Note: the PDK is modified. The flow below ran on IHP SG13G2 with a modified .lib file, in which the cells' delays, pin capacitances and power were randomly rescaled. The results are therefore not those of the original IHP SG13G2. The other PDK files (.lef, .gds, wire RC) are unchanged.

$ cat src/rtl/pc_seq_pkg.sv
// Shared types and constants for the program-counter sequencer.
// Included by pc_sequencer and its next-PC select mux.
package pc_seq_pkg;

   typedef enum logic [1:0] {
      BOOT,
      FETCH,
      HALT
   } state_t;

   typedef enum logic [2:0] {
      SEL_SEQ,
      SEL_BRANCH,
      SEL_JUMP,
      SEL_TRAP,
      SEL_MISALIGN
   } sel_t;

   localparam int unsigned INSTR_BYTES = 4;

   function automatic logic is_misaligned(input logic [1:0] lsb);
      return lsb != 2'b00;
   endfunction

endpackage

$ cat src/rtl/pc_next_sel.sv
// Combinational priority mux for the next PC: trap > jump > branch > sequential,
// with misaligned redirect targets diverted to the trap vector.
module pc_next_sel
   import pc_seq_pkg::*;
#(
   parameter int               WIDTH       = 32,
   parameter logic [WIDTH-1:0] TRAP_VECTOR = 32'h0000_0100
) (
   input  logic [WIDTH-1:0] pc,
   input  logic             trap,
   input  logic             jump,
   input  logic [WIDTH-1:0] jump_target,
   input  logic             branch_taken,
   input  logic [WIDTH-1:0] branch_target,
   output sel_t             sel,
   output logic [WIDTH-1:0] next_pc,
   output logic [WIDTH-1:0] epc_next,
   output logic             misaligned
);

   always_comb begin
      sel      = SEL_SEQ;
      next_pc  = pc + WIDTH'(INSTR_BYTES);
      epc_next = pc;
      if (trap) begin
         sel     = SEL_TRAP;
         next_pc = TRAP_VECTOR;
      end else if (jump) begin
         if (is_misaligned(jump_target[1:0])) begin
            sel      = SEL_MISALIGN;
            next_pc  = TRAP_VECTOR;
            epc_next = jump_target;
         end else begin
            sel     = SEL_JUMP;
            next_pc = jump_target;
         end
      end else if (branch_taken) begin
         if (is_misaligned(branch_target[1:0])) begin
            sel      = SEL_MISALIGN;
            next_pc  = TRAP_VECTOR;
            epc_next = branch_target;
         end else begin
            sel     = SEL_BRANCH;
            next_pc = branch_target;
         end
      end
   end

   assign misaligned = (sel == SEL_MISALIGN);

endmodule

$ cat src/rtl/pc_sequencer.sv
// Fetch controller owning the PC: issues imem requests, selects the next PC
// and records trap/misalignment state for the single-cycle core.
//
// state | meaning
// BOOT  | one idle cycle after reset release, no fetch request
// FETCH | requesting instructions; PC advances on each accept
// HALT  | fetch stopped, PC/epc/retire_count frozen until reset
module pc_sequencer
   import pc_seq_pkg::*;
#(
   parameter int               WIDTH        = 32,
   parameter logic [WIDTH-1:0] RESET_VECTOR = 32'h0000_0000,
   parameter logic [WIDTH-1:0] TRAP_VECTOR  = 32'h0000_0100
) (
   input  logic             clk,
   input  logic             reset,
   input  logic             stall,
   input  logic             halt,
   input  logic             branch_taken,
   input  logic [WIDTH-1:0] branch_target,
   input  logic             jump,
   input  logic [WIDTH-1:0] jump_target,
   input  logic             trap,
   input  logic             imem_ready,
   output logic             imem_req,
   output logic [WIDTH-1:0] imem_addr,
   output logic [WIDTH-1:0] pc,
   output logic             instr_valid,
   output logic             misaligned,
   output logic [WIDTH-1:0] epc,
   output logic [WIDTH-1:0] retire_count
);

   state_t           state, state_next;
   sel_t             sel;
   logic [WIDTH-1:0] pc_next;
   logic [WIDTH-1:0] epc_next;
   logic             mis_sel;
   logic             accept;
   logic             faulted;

   pc_next_sel #(
      .WIDTH       (WIDTH),
      .TRAP_VECTOR (TRAP_VECTOR)
   ) u_next_sel (
      .pc            (pc),
      .trap          (trap),
      .jump          (jump),
      .jump_target   (jump_target),
      .branch_taken  (branch_taken),
      .branch_target (branch_target),
      .sel           (sel),
      .next_pc       (pc_next),
      .epc_next      (epc_next),
      .misaligned    (mis_sel)
   );

   always_ff @(posedge clk or negedge reset) begin
      if (!reset) state <= BOOT;
      else        state <= state_next;
   end

   always_comb begin
      state_next = state;
      case (state)
         BOOT:    state_next = FETCH;
         FETCH:   if (halt) state_next = HALT;
         HALT:    state_next = HALT;
         default: state_next = BOOT;
      endcase
   end

   always_comb begin
      imem_req = 1'b0;
      if (state == FETCH) imem_req = !stall && !halt;
      instr_valid = imem_req && imem_ready;
   end

   assign accept    = instr_valid;
   assign faulted   = (sel == SEL_TRAP) || (sel == SEL_MISALIGN);
   assign imem_addr = pc;

   // misaligned is a registered pulse so no target-to-output path exists
   always_ff @(posedge clk or negedge reset) begin
      if (!reset) begin
         pc           <= RESET_VECTOR;
         epc          <= '0;
         retire_count <= '0;
         misaligned   <= 1'b0;
      end else begin
         misaligned <= 1'b0;
         if (accept) begin
            pc         <= pc_next;
            misaligned <= mis_sel;
            if (faulted) epc          <= epc_next;
            else         retire_count <= retire_count + WIDTH'(1);
         end
      end
   end

endmodule

$ cat config.mk
export PLATFORM = ihp-sg13g2
export DESIGN_NAME = pc_sequencer
export DESIGN_NICKNAME = d
export VERILOG_FILES = /design/src/rtl/pc_seq_pkg.sv /design/src/rtl/pc_next_sel.sv /design/src/rtl/pc_sequencer.sv
export SDC_FILE = /design/constraint.sdc
export NUM_CORES = 1
export LEC_CHECK = 0
export BUFFER_PORTS_ARGS = -buffer_cell sg13g2_buf_1
export CAP_MARGIN = 15
export CORE_MARGIN = 25
export CORE_UTILIZATION = 35
export DETAILED_ROUTE_END_ITERATION = 10
export GPL_TIMING_DRIVEN = 0
export LIB_FILES = /design/modified/sg13g2_stdcell_typ_1p20V_25C.lib
export MAX_ROUTING_LAYER = Metal4
export SETUP_SLACK_MARGIN = 0.4
export SLEW_MARGIN = 40
export SYNTH_ARGS = -nofsm -noshare
export SYNTH_HDL_FRONTEND = slang
export SYNTH_SLANG_ARGS = --single-unit
$ cat constraint.sdc
create_clock -name clk -period 5.1 [get_ports clk]
set_clock_uncertainty 0.05 [all_clocks]
set_input_delay 0.765 -clock clk [delete_from_list [all_inputs] [get_ports clk]]
set_output_delay 0.765 -clock clk [all_outputs]
set_load 0.05 [all_outputs]
$ cat ihp-sg13g2_excerpts/config.mk
# Excerpt of ihp-sg13g2/config.mk
# A value set with ?= is a default, which the design's own settings replace.
export DONT_USE_CELLS += \
sg13g2_lgcp_1 \
sg13g2_sighold \
sg13g2_slgcp_1 \
sg13g2_dfrbp_2
export IO_PLACER_V ?= Metal2
export IO_PLACER_H ?= Metal3
export MIN_ROUTING_LAYER    ?= Metal2
export MAX_ROUTING_LAYER    ?= Metal5
$ cat ihp-sg13g2_excerpts/tech.lef
# Excerpt of ihp-sg13g2/lef/sg13g2_tech.lef
LAYER Metal2
  TYPE ROUTING ;
  DIRECTION VERTICAL ;
  PITCH 0.48 ;
  WIDTH 0.20 ;
END Metal2
LAYER Metal3
  TYPE ROUTING ;
  DIRECTION HORIZONTAL ;
  PITCH 0.42 ;
  WIDTH 0.20 ;
END Metal3
LAYER Metal4
  TYPE ROUTING ;
  DIRECTION VERTICAL ;
  PITCH 0.48 ;
  WIDTH 0.20 ;
END Metal4
LAYER Metal5
  TYPE ROUTING ;
  DIRECTION HORIZONTAL ;
  PITCH 0.42 ;
  WIDTH 0.20 ;
END Metal5
# Excerpt of ihp-sg13g2/lef/sg13g2_stdcell.lef
SITE CoreSite
  CLASS CORE ;
  SIZE 0.48 BY 3.78 ;
END CoreSite
$ cat ihp-sg13g2_excerpts/setRC.tcl
# Excerpt of ihp-sg13g2/setRC.tcl
# Resistance in kohm and capacitance in pF, per um of wire. Final timing uses extracted values instead.
set_layer_rc -layer Metal2 -resistance 2.53519E-03 -capacitance 1.69121E-04
set_layer_rc -layer Metal3 -resistance 1.54329E-03 -capacitance 1.82832E-04
set_layer_rc -layer Metal4 -resistance 6.31424E-04 -capacitance 1.66454E-04
set_layer_rc -layer Metal5 -resistance 6.84051E-04 -capacitance 8.57431E-05
set_wire_rc -signal -resistance 2.07259E-03 -capacitance 1.73072E-04
set_wire_rc -clock -resistance 2.48603E-03 -capacitance 1.44812E-04
$ cat ihp-sg13g2_excerpts/modified/cells.lib
/* modified .lib (not the original values) */
/* Excerpt of the modified library that the flow read. It holds, for a selection of cell families,
   the type with the most total area after synthesis of the first run. Some cells of the worst setup
   path after synthesis of the first run are included. Some of that path's arcs have their delay
   table, with only the index points near the path's slews and loads. The other tables are samples,
   cut to their first index points. Other cells, attributes and tables are omitted. */
/* /design/modified/sg13g2_stdcell_typ_1p20V_25C.lib (modified) */
library (sg13g2_stdcell_typ_1p20V_25C) {
  delay_model : table_lookup;
  capacitive_load_unit (1,pf);
  leakage_power_unit : "1pW";
  time_unit : "1ns";
  voltage_unit : "1V";
  input_threshold_pct_fall : 50;
  input_threshold_pct_rise : 50;
  nom_voltage : 1.2;
  output_threshold_pct_fall : 50;
  output_threshold_pct_rise : 50;
  slew_lower_threshold_pct_fall : 20;
  slew_lower_threshold_pct_rise : 20;
  slew_upper_threshold_pct_fall : 80;
  slew_upper_threshold_pct_rise : 80;
  power_lut_template (POWER_7x7ds1) {
    variable_1 : input_transition_time;
    variable_2 : total_output_net_capacitance;
  }
  lu_table_template (TIMING_DELAY_7x7ds1) {
    variable_1 : input_net_transition;
    variable_2 : total_output_net_capacitance;
  }
  power_lut_template (passive_POWER_7x1ds1) {
    variable_1 : input_transition_time;
  }
  cell (sg13g2_a22oi_1) {
    area : 10.8486;
    cell_leakage_power : 72.2098;
    pin (Y) {
      direction : "output";
      function : "!((A1*A2)+(B1*B2))";
      timing () {
        related_pin : "A1";
        timing_sense : negative_unate;
        timing_type : combinational;
        cell_rise (TIMING_DELAY_7x7ds1) {
          index_1 ("0.0186, 0.0966");
          index_2 ("0.001, 0.0234, 0.039");
          values ( \
            "0.0605643, 0.207816, 0.30883", \
            "0.0918714, 0.245119, 0.34655" \
          );
        }
      }
    }
    pin (A1) {
      direction : "input";
      capacitance : 0.00242082;
    }
    pin (A2) {
      direction : "input";
      capacitance : 0.00241464;
    }
    pin (B1) {
      direction : "input";
      capacitance : 0.00236954;
    }
    pin (B2) {
      direction : "input";
      capacitance : 0.002352;
    }
  }
  cell (sg13g2_and4_1) {
    area : 14.5152;
    cell_leakage_power : 66.84;
    pin (X) {
      direction : "output";
      function : "(A*B*C*D)";
      timing () {
        related_pin : "A";
        timing_sense : positive_unate;
        timing_type : combinational;
        cell_rise (TIMING_DELAY_7x7ds1) {
          index_1 ("0.0186, 0.0966, 0.174");
          index_2 ("0.001, 0.0234, 0.039");
          values ( \
            "0.17295, 0.298908, 0.368171", \
            "0.218667, 0.345668, 0.414808", \
            "0.256006, 0.3844, 0.454001" \
          );
        }
      }
    }
    pin (A) {
      direction : "input";
      capacitance : 0.00253565;
    }
    pin (B) {
      direction : "input";
      capacitance : 0.0026705;
    }
    pin (C) {
      direction : "input";
      capacitance : 0.00266557;
    }
    pin (D) {
      direction : "input";
      capacitance : 0.00267409;
    }
  }
  cell (sg13g2_buf_1) {
    area : 7.2576;
    cell_leakage_power : 81.6346;
    pin (X) {
      direction : "output";
      function : "A";
    }
    pin (A) {
      direction : "input";
      capacitance : 0.00192388;
    }
  }
  cell (sg13g2_buf_2) {
    area : 9.072;
    pin (X) {
      direction : "output";
      function : "A";
      timing () {
        related_pin : "A";
        timing_sense : positive_unate;
        timing_type : combinational;
        cell_rise (TIMING_DELAY_7x7ds1) {
          index_1 ("0.0186, 0.0966");
          index_2 ("0.0468, 0.078");
          values ( \
            "0.244832, 0.329736", \
            "0.319563, 0.404374" \
          );
        }
      }
    }
    pin (A) {
      direction : "input";
      capacitance : 0.00222637;
    }
  }
  cell (sg13g2_buf_4) {
    area : 14.5152;
    pin (X) {
      direction : "output";
      function : "A";
      timing () {
        related_pin : "A";
        timing_sense : positive_unate;
        timing_type : combinational;
        cell_fall (TIMING_DELAY_7x7ds1) {
          index_1 ("0.0186, 0.0966, 0.174");
          index_2 ("0.001, 0.0936");
          values ( \
            "0.121143, 0.245693", \
            "0.193699, 0.320207", \
            "0.241578, 0.372133" \
          );
        }
      }
    }
    pin (A) {
      direction : "input";
      capacitance : 0.00314683;
    }
  }
  cell (sg13g2_dfrbpq_1) {
    area : 48.9888;
    cell_leakage_power : 290.994;
    pin (Q) {
      direction : "output";
      function : "IQ";
      timing () {
        related_pin : "CLK";
        timing_sense : non_unate;
        timing_type : rising_edge;
        cell_rise (TIMING_DELAY_7x7ds1) {
          index_1 ("0.0186, 0.0966");
          index_2 ("0.001, 0.0234");
          values ( \
            "0.203206, 0.288023", \
            "0.252048, 0.337613" \
          );
        }
      }
    }
    pin (CLK) {
      direction : "input";
      capacitance : 0.00290816;
      internal_power () {
        rise_power (passive_POWER_7x1ds1) {
          index_1 ("0.0186, 0.0966, 0.174");
          values ( \
            "0.0125934, 0.012153, 0.0121831" \
          );
        }
      }
    }
    pin (D) {
      direction : "input";
      capacitance : 0.0014906;
    }
    pin (RESET_B) {
      direction : "input";
      capacitance : 0.00534099;
    }
    ff (IQ,IQN) {
      clear : "RESET_B'";
      clocked_on : "CLK";
      next_state : "D";
    }
  }
  cell (sg13g2_inv_1) {
    area : 5.4432;
    cell_leakage_power : 35.9118;
    pin (Y) {
      direction : "output";
      function : "!(A)";
      timing () {
        related_pin : "A";
        timing_sense : negative_unate;
        timing_type : combinational;
        cell_rise (TIMING_DELAY_7x7ds1) {
          index_1 ("0.0186, 0.0966, 0.174");
          index_2 ("0.001, 0.0234, 0.039");
          values ( \
            "0.0318753, 0.13159, 0.198612", \
            "0.0617418, 0.197437, 0.26713", \
            "0.0766619, 0.249597, 0.327417" \
          );
        }
      }
    }
    pin (A) {
      direction : "input";
      capacitance : 0.00283878;
    }
  }
  cell (sg13g2_mux2_1) {
    area : 18.144;
    cell_leakage_power : 187.218;
    pin (X) {
      direction : "output";
      function : "(!S*A0)+(S*A1)";
      timing () {
        related_pin : "A0";
        timing_sense : positive_unate;
        timing_type : combinational;
        cell_rise (TIMING_DELAY_7x7ds1) {
          index_1 ("0.0186, 0.0966, 0.174");
          index_2 ("0.001, 0.0234, 0.039");
          values ( \
            "0.0909821, 0.172309, 0.223429", \
            "0.13188, 0.213591, 0.264821", \
            "0.159711, 0.24245, 0.293845" \
          );
        }
      }
    }
    pin (A0) {
      direction : "input";
      capacitance : 0.00258591;
    }
    pin (A1) {
      direction : "input";
      capacitance : 0.00268269;
    }
    pin (S) {
      direction : "input";
      capacitance : 0.00469679;
    }
  }
  cell (sg13g2_nand3_1) {
    area : 9.072;
    cell_leakage_power : 41.8487;
    pin (Y) {
      direction : "output";
      function : "!(A*B*C)";
      timing () {
        related_pin : "B";
        timing_sense : negative_unate;
        timing_type : combinational;
        cell_fall (TIMING_DELAY_7x7ds1) {
          index_1 ("0.0186, 0.0966");
          index_2 ("0.001, 0.0234");
          values ( \
            "0.0543811, 0.192416", \
            "0.0808869, 0.227526" \
          );
        }
      }
      internal_power () {
        related_pin : "C";
        rise_power (POWER_7x7ds1) {
          index_1 ("0.0186, 0.0966");
          index_2 ("0.001, 0.0234");
          values ( \
            "0.00188598, 0.00189554", \
            "0.00171573, 0.00180998" \
          );
        }
      }
    }
    pin (A) {
      direction : "input";
      capacitance : 0.00241901;
    }
    pin (B) {
      direction : "input";
      capacitance : 0.00252797;
    }
    pin (C) {
      direction : "input";
      capacitance : 0.0025025;
    }
  }
  cell (sg13g2_nor2_1) {
    area : 7.2576;
    cell_leakage_power : 48.9249;
    pin (Y) {
      direction : "output";
      function : "!(A+B)";
      timing () {
        related_pin : "A";
        timing_sense : negative_unate;
        timing_type : combinational;
        cell_rise (TIMING_DELAY_7x7ds1) {
          index_1 ("0.0186, 0.0966, 0.174");
          index_2 ("0.001, 0.0234, 0.039");
          values ( \
            "0.0453037, 0.18675, 0.283712", \
            "0.0708594, 0.220363, 0.317651", \
            "0.0847454, 0.249692, 0.34822" \
          );
        }
      }
    }
    pin (A) {
      direction : "input";
      capacitance : 0.00255417;
    }
    pin (B) {
      direction : "input";
      capacitance : 0.00245201;
    }
  }
  cell (sg13g2_o21ai_1) {
    area : 9.072;
    cell_leakage_power : 120.308;
    pin (Y) {
      direction : "output";
      function : "!((A1+A2)*B1)";
      timing () {
        related_pin : "A1";
        timing_sense : negative_unate;
        timing_type : combinational;
        cell_rise (TIMING_DELAY_7x7ds1) {
          index_1 ("0.0186, 0.0966, 0.174");
          index_2 ("0.001, 0.0234");
          values ( \
            "0.0782046, 0.261644", \
            "0.111558, 0.299557", \
            "0.133244, 0.332005" \
          );
        }
      }
      internal_power () {
        related_pin : "B1";
        rise_power (POWER_7x7ds1) {
          index_1 ("0.0186, 0.0966");
          index_2 ("0.001, 0.0234, 0.039");
          values ( \
            "0.00224398, 0.00292447, 0.00291437", \
            "0.00204077, 0.00261173, 0.00266336" \
          );
        }
      }
    }
    pin (A1) {
      direction : "input";
      capacitance : 0.00279839;
    }
    pin (A2) {
      direction : "input";
      capacitance : 0.0027727;
    }
    pin (B1) {
      direction : "input";
      capacitance : 0.00266399;
    }
  }
  cell (sg13g2_or4_1) {
    area : 14.5152;
    cell_leakage_power : 90.5996;
    pin (X) {
      direction : "output";
      function : "(A+B+C+D)";
      timing () {
        related_pin : "A";
        timing_sense : positive_unate;
        timing_type : combinational;
        cell_rise (TIMING_DELAY_7x7ds1) {
          index_1 ("0.0186, 0.0966");
          index_2 ("0.001, 0.0234, 0.039");
          values ( \
            "0.0682255, 0.138563, 0.18319", \
            "0.111736, 0.181919, 0.226561" \
          );
        }
      }
    }
    pin (A) {
      direction : "input";
      capacitance : 0.00297603;
    }
    pin (B) {
      direction : "input";
      capacitance : 0.00287172;
    }
    pin (C) {
      direction : "input";
      capacitance : 0.00283405;
    }
    pin (D) {
      direction : "input";
      capacitance : 0.00273963;
    }
  }
  cell (sg13g2_tielo) {
    area : 7.2576;
    cell_leakage_power : 26.6101;
    pin (L_LO) {
      direction : "output";
      function : "0";
    }
  }
  cell (sg13g2_xnor2_1) {
    area : 14.5152;
    cell_leakage_power : 138.285;
    pin (Y) {
      direction : "output";
      function : "!(A^B)";
      timing () {
        related_pin : "A";
        timing_sense : non_unate;
        timing_type : combinational;
        cell_rise (TIMING_DELAY_7x7ds1) {
          index_1 ("0.0186, 0.0966");
          index_2 ("0.001, 0.0234");
          values ( \
            "0.0848579, 0.290807", \
            "0.127823, 0.340989" \
          );
        }
      }
    }
    pin (A) {
      direction : "input";
      capacitance : 0.00663371;
    }
    pin (B) {
      direction : "input";
      capacitance : 0.00600421;
    }
  }
}
The following results are with the modified .lib, not the original.
; After elaboration in Yosys (flattened, before gate mapping)
; Index checks and enable logic that the tools add are counted.
[word_totals]
out_inout_bits = 131
inputBits = 72
ff_bits = 99
[classes]
reduce_logical = 10
bitwise_logic = 1
muxes = 19
n_eq_ne = 5
n_addsub = 2
[op_table]
columns = operator, count
row1 = $mux 32, 10
row2 = $add 32x1->32 const B, 1
row3 = $add 32x3->32 const B, 1
row4 = $mux 3, 5
row5 = $pmux 2 s3, 1
row6 = $reduce_and 2->1, 2
row7 = $reduce_bool 2->1, 2
row8 = $eq 3x2->1 const B, 1
row9 = $eq 3x3->1 const B, 1
row10 = $eq 2x1->1 const B, 1
row11 = $eq 2x2->1 const B, 1
row12 = $logic_and 1x1->1, 2
row13 = $logic_not 1->1, 2
row14 = $logic_not 2->1, 1
row15 = $mux 1, 2
row16 = $mux 2, 1
row17 = $ne 2x2->1 const B, 1
row18 = $logic_or 1x1->1, 1
row19 = $not 1->1, 1

; Depth between registers and ports, before layout
; Gate-level depths: netlist of the first run.
[depth]
word_depth = 9
depth_mapped = 10
depth_no_buf = 6

; By module
; A second synthesis of the first run with hierarchy kept.
[unflattened]
hier_cells = 737
hier_area_um2 = 12075.2
[modules_own_cells]
columns = module, instances, cells_per_inst, area_each_um2
row1 = pc_sequencer, 1, 311, 7542.4
row2 = pc_next_sel, 1, 426, 4532.8

; Least setup slack after synthesis of the first run
; No wires, ideal clock.
[synth_timing]
path_type = input to output
from = input halt
to = output instr_valid
slack_ns = 2.716
path_buffers = 2
required_ns = 4.285
t_arrival_ns = 1.569
path_stages = 5
path_cell_list = nor2_1 nand3_1 buf_4 inv_1 buf_2
[synth_via]
elab_chain_cells = 4
[synth_rtl]
columns = element, line_no
row1 = start: declaration, pc_sequencer.sv:18  ; input logic halt,
row2 = $logic_not 1->1, pc_sequencer.sv:75  ; if (state == FETCH) imem_req = !stall && !halt;
row3 = $logic_and 1x1->1, pc_sequencer.sv:75
row4 = $mux 1, pc_sequencer.sv:75
row5 = $logic_and 1x1->1, pc_sequencer.sv:76  ; instr_valid = imem_req && imem_ready;
row6 = end: declaration, pc_sequencer.sv:28  ; output logic instr_valid,
; No other way between the ends.

; Final worst setup path of the first run
[layout_timing]
from = register state[0]
to = output instr_valid
[layout_via]
elab_chain_cells = 3
[layout_rtl]
columns = element, line_no
row1 = start: declaration, pc_sequencer.sv:34  ; state_t state, state_next;
row2 = start signal: assignment, pc_sequencer.sv:60  ; else state <= state_next;
row3 = $eq 2x1->1, pc_sequencer.sv:75
row4 = $mux 1, pc_sequencer.sv:75
row5 = $logic_and 1x1->1, pc_sequencer.sv:76
; No other way between the ends.

; Cells and area after synthesis of the first run, for the excerpt's cell types
[synth_cells_by_type]
columns = cell_type, count, total_area_um2
row1 = dfrbpq_1, 97, 4751.9
row2 = nand3_1, 76, 689.5
row3 = o21ai_1, 75, 680.4
row4 = buf_1, 81, 587.9
row5 = xnor2_1, 36, 522.5
row6 = a22oi_1, 48, 520.7
row7 = nor2_1, 47, 341.1
row8 = inv_1, 48, 261.3
row9 = buf_4, 16, 232.2
row10 = mux2_1, 5, 90.7
row11 = and4_1, 6, 87.1
row12 = buf_2, 9, 81.6
row13 = or4_1, 4, 58.1
row14 = tielo, 1, 7.3
row15 = types not in the excerpt (22), 244, 2578.3
row16 = all cells, 793, 11490.6

; Worst setup path after synthesis of the first run, arc by arc
; No wires, ideal clock.
[synth_path_start]
path_type = input to output
input_arrival_ns = 0.7650
[synth_path_arcs]
columns = cell_type, pins, edge_in_out, input_transition_ns, load_cap_pF, cell_delay_ns, out_arrival_ns
row1 = nor2_1, A to Y, fall to rise, 0.0000, 0.0053, 0.0662, 0.8312
row2 = nand3_1, B to Y, rise to fall, 0.0650, 0.0030, 0.0830, 0.9143
row3 = buf_4, A to X, fall to fall, 0.0560, 0.0297, 0.1947, 1.1090
row4 = inv_1, A to Y, fall to rise, 0.0742, 0.0075, 0.0895, 1.1984
row5 = buf_2, A to X, rise to rise, 0.0753, 0.0730, 0.3703, 1.5688
[synth_path_end]
t_arrival_ns = 1.5688
required_ns = 4.2850
slack_ns = 2.7162

The following results are with the modified .lib, not the original.
==> results.txt, run 1 <==
failing checks - fanout limit
die height - 231 um
post-synth top area share - 0.414
CP most frequent cell - buf_1
DRT Pass-1 Iters - 6
Net Sw Frac - 0.352
via/cell ratio - 6.33
worst vdd ir - 0.00611 V
P_sw - 0.00122 W
Crit path largest cell delay - 0.60 ns
Bufs on Longest Clock Path - 2
Nets - 1152
row cnt - 47
TritonCTS Buffers - 17
Die W - 231 um
largest area contributor in the netlist - dfrbpq_1
vias in the first global route - 6960
largest net degree at the start of global routing - 17
GRT overflow - 0
relative slew slack - 0.785
Syn Inst Count - 793
Post-CTS Setup Repair Bufs - 0
Well Taps - 0
final setup vio count - 0
critical path class - reg2out
Routed WL - 37200 um
final worst path period need - 4.06 ns
synth top area cells - dfrbpq_1 41%, nand3_1 6.0%, o21ai_1 5.9%
DR DRC count - 0
critical path's slowest cell - buf_1
layout cell share with drive strength beyond 1 - 0.0695
cts repair resizes - 0
vias - 6924
Placer Congestion - 0.680
H-Tree Level Count - 4
input/output buffers - 196
combinational fraction of design power - 0.326
Post-synth top cells - 97 x dfrbpq_1, 81 x buf_1, 76 x nand3_1, 75 x o21ai_1, 59 x nand2_1
max-fanout violation count - 1
post-synthesis sequential area ratio - 0.414
Critical Path End Type - primary output
#FFs+latches synth - 97
Ports - 203
Worst-Skew Late Latency - 0.61 ns
initial core utilization - 0.358
main flop type after synthesis - dfrbpq_1
CTS tree - done
crit start category - flop
post-synthesis average cell area - 14.5 um^2
area occupied by multi-input gates - 5350 um^2
initial antenna violation count - 0
crit share post-route - 0.796
drt initial violations - 437
Clk pwr share - 0.206
Largest delay share family, worst path - buffers and inverters
Layout Area Growth over Synthesis - 25.3%
Unique masters post-synth - 36
ant diodes - 0
Design Power - 0.00346 W
CTS sink cnt - 97
worst path arrival time - 3.25 ns
crit-path cells - nor2b_1 -> nand3_1 -> buf_4 -> buf_1 -> inv_1 -> buf_2 -> buf_1 -> buf_1
most frequent cell after synthesis - dfrbpq_1
Max-cap violations - 0
core area - 32100 um^2
CP Max Fanout - 8
setup TNS - 0 ns
root buffer cell - buf_8
fin. max-slew vios - 0
Sequential Power Share - 0.468
FF/Latch Area - 4750 um^2
status - complete, but fails checks
Worst EP required - 4.28 ns
Hold Path Class - reg2reg
# hold bufs at CTS - 0
wire per inst - 34.0 um
fillcell total - 2048
worst slew pin tran - 0.540 ns
final hold viol count - 0
leakage power figure - 574 nW
RSZ-0062 raised after global routing - false
die footprint - 53500 um^2
Cell Int Power - 0.00224 W
fmax - 246 MHz
first-pass GRT wire length - 54200 um
cell area after synthesis - 11500 um^2
Reg clk slew, reported paths - 0.07 ns
CP Buf/Inv Count - 6
GRT Util Overall - 0.125
antenna-violating nets left - 0
Pwr Density - 240 nW/um^2
Post-DP HPWL - 30500 um
Yosys Warn Count - 1
worst register-to-register path, delay by kind of cell, from the launching register on:
kind                   cells  stage delay, ns
AO/OA/AOI/OAI              2            0.27
AND/OR/NAND/NOR            2            0.16
flip-flops                 1            0.26
buffers and inverters      6            2.19
cell type report:
| type | instances | area share |
|---|---|---|
| inverters | 49 | 0.0186 |
| clock buffers | 32 | 0.0671 |
| tie cells | 4 | 0.00202 |
| multi-input cells | 531 | 0.371 |
| plain buffers | 115 | 0.0773 |
| repair buffers | 265 | 0.134 |
| flip-flops and latches | 97 | 0.330 |
registers in the layout (all words and copies together), names as in the netlist:
name and cells:
epc 32, imem_addr 30, misaligned 1, retire_count 32
state 2
routing by layer:
layer | routed length [um] | GRT usage
Metal5 | 0 | -
Metal4 | 1840 | 0.00169
Metal3 | 17300 | 0.149
Metal2 | 18100 | 0.219
power groups by stage:
stage                     logic [W]  registers, W  clock network [W]
after global routing        0.00121       0.00164           0.000754
after detailed placement    0.00113       0.00165                  0
final                       0.00113       0.00162           0.000713
after CTS                   0.00114       0.00162           0.000724
after floorplan            0.000466       0.00197                  0
after global placement      0.00112       0.00166                  0
logic make-up (layout without fill, tap and decap cells):
logic type             count (synthesis)  in the layout  share of synthesized area
multiplexers                           5              5                    0.00790
AND/OR/NAND/NOR                      292            292                      0.234
other                                  1              4                   0.000632
flip-flops                            97             97                      0.414
buffers and inverters                164            461                      0.120
XOR/XNOR                              50             50                     0.0632
AO/OA/AOI/OAI                        184            184                      0.161
metrics by stage:
stage / setup WS (ns) / std cells / cell area, um^2 / hold WS, ns / utilization
after detailed placement: 1.01 / 1061 / 13400 / 0.302 / 0.419
after CTS: 0.964 / 1093 / 14400 / 0.326 / 0.449
final: 1.04 / 1093 / 14400 / 0.325 / 0.449
after global routing: 0.734 / 1093 / 14400 / 0.345 / 0.449
after global placement: -1.11 / 992 / 12900 / 0.287 / 0.403
after floorplan: 2.72 / 796 / 11500 / 0.271 / -
final timing paths:
check,start,endpoint,slack [ns],cells past startpoint
setup / recovery,state[0],instr_valid,1.04,8
hold / removal,state[1],state[0],0.32,1
setup reg to reg,state[0],imem_addr[21],1.99,10
hold reg to reg,state[1],state[0],0.32,1
max in group asynchronous,reset,epc[13],2.42,5
min in group asynchronous,reset,retire_count[7],0.81,2
cells in the final DEF, fill, tap and decap left out, drive strengths merged, types with 6 or more instances in the layout:
cell | synthesis | routed
a221oi | 11 | 11
nor4 | 14 | 14
or2 | 6 | 6
inv | 49 | 49
and3 | 6 | 6
nand3 | 76 | 76
and2 | 8 | 8
xnor2 | 36 | 36
and4 | 6 | 6
xor2 | 14 | 14
o21ai | 75 | 75
nor3 | 24 | 24
a22oi | 48 | 48
buf | 115 | 412
a21oi | 42 | 42
nand2 | 60 | 60
nor2 | 48 | 48
dfrbpq | 97 | 97
a21o | 8 | 8
nand4 | 27 | 27
(Power assumes the default switching activity.)
==> run 2, diff against run 1 <==
Clock period 5.1 ns to 3.5 ns, I/O delays scaled along.
The following results are with the modified .lib, not the original.
==> run 2 against run 1 <==
Die area unchanged. Worst hold slack got worse by 0.19 ns. Critical path type is now in2reg. The flow still finishes with violations (fanout limit). First-iteration DRC count increased by 0.23%. Largest power group unchanged. Wire length is 0.35% higher.
==> results.txt, run 2 (same netlist as run 1, synthesis figures left out) <==
vias - 6907
row cnt - 47
drt initial violations - 438
commonest non-fill, non-tap cell in the layout - buf_1
critical path class - in2reg
Critical Path Start - jump
worst slew pin tran - 0.525 ns
Worst-Skew Late Latency - 0.61 ns
final setup vio count - 0
TritonCTS Buffers - 17
wire per inst - 34.2 um
fmax - 335 MHz
Die W - 231 um
layout cell share with drive strength beyond 1 - 0.0750
DR DRC count - 0
RSZ-0062 raised after global routing - false
max-fanout violation count - 1
input/output buffers - 196
first-pass GRT wire length - 54200 um
combinational fraction of design power - 0.326
Sequential Power Share - 0.468
Ports - 203
DR WL Metal3 - 17200 um
Routed WL - 37300 um
area occupied by multi-input gates - 5350 um^2
Critical Path End Type - flop
core area - 32100 um^2
Post-DP HPWL - 30500 um
Post-CTS Setup Repair Bufs - 0
P_sw - 0.00178 W
final instance area - 14500 um^2
failing checks - fanout limit
root buffer cell - buf_8
worst path arrival time - 3.37 ns
wl on Metal2 - 18200 um
Worst EP required - 3.89 ns
WL Metal4 - 1900 um
initial core utilization - 0.358
die footprint - 53500 um^2
Max-cap violations - 0
Placer Congestion - 0.680
Layout Area Growth over Synthesis - 25.9%
GRT Util Overall - 0.125
Net Sw Frac - 0.353
worst vdd ir - 0.00783 V
ant diodes - 0
CTS tree - done
Clk pwr share - 0.206
GRT overflow - 0
final worst path period need - 2.99 ns
Reg2Reg Depth - 9
reg2reg setup slack - 0.69 ns
Critical Path Sink - epc[20]
Reg clk slew, reported paths - 0.07 ns
Well Taps - 0
largest net degree at the start of global routing - 17
vias in the first global route - 6959
die height - 231 um
leakage power figure - 574 nW
via/cell ratio - 6.32
CP Max Fanout - 8
fin. max-slew vios - 0
crit share post-route - 0.853
most frequent cells in the layout - 341 x buf_1, 97 x dfrbpq_1, 76 x nand3_1
Cell Int Power - 0.00327 W
# hold bufs at CTS - 0
FF/Latch Area - 4750 um^2
status - complete, but fails checks
Hold Path Class - in2reg
initial antenna violation count - 0
Nets - 1152
DRT Pass-1 Iters - 5
FF-to-FF End - imem_addr[6]
Top Layer Used - Metal4
antenna-violating nets left - 0
Util after Layout - 0.451
H-Tree Level Count - 4
final hold viol count - 0
fillcell total - 2039
Bufs on Longest Clock Path - 2
relative slew slack - 0.791
post-placement cell area - 13400 um^2
r2r startpoint - state[0]
CTS sink cnt - 97
Pwr Density - 349 nW/um^2
crit start category - input port
run 2: critical path, stage by stage:
cell and delay (ns):
buf_8 0.11, buf_1 0.30, o21ai_1 0.14, buf_8 0.23, buf_1 0.42, a21o_1 0.23, buf_4 0.20, buf_1 0.26
buf_1 0.48, a22oi_1 0.34, a21oi_1 0.13
run 2: repair_timing:
action                                  4_1_cts  5_1_grt
pin swaps                                     0        0
resized for setup                             9        3
endpoints found under the setup margin        2        7
run 2: routing by layer:
metal / global-route usage / up-vias
Metal5: - / -
Metal4: 0.00169 / 0
Metal2: 0.219 / 3232
Metal3: 0.149 / 288
Metal1: - / 3387
run 2: layout make-up:
type,count,area share
tie cells,4,0.00201
repair buffers,265,0.136
clock buffers,32,0.0669
plain buffers,115,0.0780
multi-input cells,531,0.370
inverters,49,0.0187
flip-flops and latches,97,0.329
run 2: how the worst min path moves through the flow:
stage / cells past startpoint / start / to / slack [ns]
6_report: 2 / halt / state[0] / 0.13
5_1_grt: 2 / halt / state[0] / 0.11
4_1_cts: 2 / halt / state[0] / 0.09
3_5_place_dp: 1 / state[1] / state[0] / 0.30
3_3_place_gp: 1 / state[1] / state[0] / 0.29
2_1_floorplan: 1 / state[1] / state[0] / 0.27
run 2: power by group through the flow:
stage | logic (W) | registers [W] | clock network, W
6_report | 0.00165 | 0.00236 | 0.00104
3_3_place_gp | 0.00163 | 0.00242 | 0
2_1_floorplan | 0.000679 | 0.00287 | 0
3_5_place_dp | 0.00165 | 0.00240 | 0
5_1_grt | 0.00176 | 0.00240 | 0.00110
4_1_cts | 0.00166 | 0.00236 | 0.00105
run 2: through the flow:
| step | hold WS [ns] | setup slack (ns) | setup TNS [ns] | cells | power (W) |
|---|---|---|---|---|---|
| finish | 0.131 | 0.514 | 0 | 1093 | 0.00505 |
| global placement | 0.287 | -2.47 | -235.96 | 992 | 0.00405 |
| floorplan | 0.271 | 1.24 | 0 | 796 | 0.00355 |
| CTS | 0.0931 | 0.509 | 0 | 1093 | 0.00508 |
| detailed placement | 0.302 | -0.108 | -0.108 | 1061 | 0.00405 |
| global route | 0.112 | 0.428 | 0 | 1093 | 0.00526 |
==> run 3, diff against run 2 <==
Settings changed: PLACE_DENSITY_LB_ADDON set to 0.08.
Clock period 3.5 ns to 2.7 ns, I/O delays scaled along.
The following results are with the modified .lib, not the original.
==> run 3 against run 2 <==
The run still ends with fanout limit unresolved. Total power grew 31%. First-iteration DRC count rose by 6.4%. Wire length increased by 2.9%. Largest power group unchanged.
==> results.txt, run 3 (same netlist as run 1, synthesis figures left out) <==
status - complete, but fails checks
failing checks - fanout limit
commonest non-fill, non-tap cell in the layout - buf_1
post-placement cell area - 13400 um^2
most frequent cells in the layout - 332 x buf_1, 93 x dfrbpq_1, 76 x nand3_1
relative slew slack - 0.769
fin. max-slew vios - 0
via/cell ratio - 6.18
die footprint - 53500 um^2
Worst-Skew Late Latency - 0.61 ns
WL Metal4 - 1380 um
GRT overflow - 0
largest net degree at the start of global routing - 17
CTS tree - done
Setup WS post-layout - 0.434 ns
fillcell total - 2022
antenna-violating nets left - 0
Max-cap violations - 0
Clk pwr share - 0.205
row cnt - 47
wl on Metal2 - 18600 um
Placer Congestion - 0.680
Design Power - 0.00660 W
Hold Path Class - in2reg
Well Taps - 0
Die W - 231 um
Nets - 1173
critical path class - reg2out
GRT Util Overall - 0.131
drt initial violations - 466
root buffer cell - buf_8
final setup vio count - 0
leakage power figure - 565 nW
die height - 231 um
vias in the first global route - 7158
TritonCTS Buffers - 17
Ports - 203
Bufs on Longest Clock Path - 2
max-fanout violation count - 1
crit start category - flop
final worst path period need - 2.27 ns
fmax - 441 MHz
RSZ-0062 raised after global routing - true
worst path arrival time - 1.81 ns
input/output buffers - 196
hold slack - 0.0860 ns
crit share post-route - 0.839
DRT Pass-1 Iters - 5
CTS sink cnt - 97
wire per inst - 34.5 um
Worst EP required - 2.25 ns
layout cell share with drive strength beyond 1 - 0.109
Post-DP HPWL - 30900 um
Cell Int Power - 0.00428 W
Net Sw Frac - 0.352
core area - 32100 um^2
worst slew pin tran - 0.579 ns
P_sw - 0.00232 W
DR WL Metal3 - 18500 um
Layout Area Growth over Synthesis - 30.7%
vias - 6881
Pwr Density - 439 nW/um^2
final instance area - 15000 um^2
final hold viol count - 0
Routed WL - 38400 um
Sequential Power Share - 0.463
combinational fraction of design power - 0.332
Reg clk slew, reported paths - 0.07 ns
initial antenna violation count - 0
area occupied by multi-input gates - 5380 um^2
worst vdd ir - 0.0102 V
ant diodes - 0
DR DRC count - 0
initial core utilization - 0.358
pre-CTS WS - -0.815 ns
first-pass GRT wire length - 56000 um
FF/Latch Area - 4760 um^2
Critical Path End Type - primary output
CP Max Fanout - 6
H-Tree Level Count - 4
[run 3: power groups by stage]
stage          Sequential, W  Combinational, W  Clock, W
2_1_floorplan        0.00372          0.000880         0
3_3_place_gp         0.00314           0.00212         0
3_5_place_dp         0.00311           0.00214         0
4_1_cts              0.00306           0.00220   0.00139
5_1_grt              0.00311           0.00236   0.00145
6_report             0.00306           0.00219   0.00135
[run 3: worst paths after layout]
| kind | from | endpoint | slack [ns] | cells after the start |
|---|---|---|---|---|
| worst max-delay path | state[0] | instr_valid | 0.43 | 7 |
| worst min-delay path | jump_target[8] | imem_addr[8] | 0.09 | 3 |
| worst max register to register | imem_addr[2] | imem_addr[24] | 0.46 | 10 |
| worst min register to register | epc[24] | epc[24] | 0.33 | 2 |
| max in group asynchronous | reset | epc[5] | 0.69 | 5 |
| min in group asynchronous | reset | retire_count[29] | 0.83 | 3 |
[run 3: routing by layer]
layer,vias up,track usage,share of wire
Metal1,3438,-,-
Metal2,3231,0.222,0.48
Metal3,212,0.161,0.48
Metal4,0,0.000723,0.036
Metal5,-,-,0
[run 3: area by class of cell]
cell class	count	share of cell area
Timing Repair Buffer	286	0.159
Sequential cell	97	0.317
Tie cell	4	0.00193
Clock buffer	32	0.0644
Buffer	115	0.0808
Inverter	49	0.0188
Multi-Input combinational cell	531	0.358
[run 3: worst max-delay path, stage by stage (launching register included)]
cell	delay (ns)
dfrbpq_2	0.26
nor2b_2	0.11
nand3_1	0.11
buf_8	0.21
buf_16	0.17
inv_8	0.05
buf_16	0.14
buf_16	0.15
[run 3: stage by stage]
step / setup TNS, ns / util / cells
4_1_cts: 0 / 0.461 / 1106
2_1_floorplan: 0 / - / 796
3_5_place_dp: -36.20 / 0.419 / 1061
6_report: 0 / 0.468 / 1114
5_1_grt: 0 / 0.468 / 1114
3_3_place_gp: -327.20 / 0.403 / 992
[run 3: timing repair]
action                     CTS  global route
gates resized for setup     49            31
hold endpoints to repair     1             0
pin swaps                    3             6
gates cloned                 0             0
hold buffers                 2             0
setup buffers               11             8
setup endpoints to repair   66            64
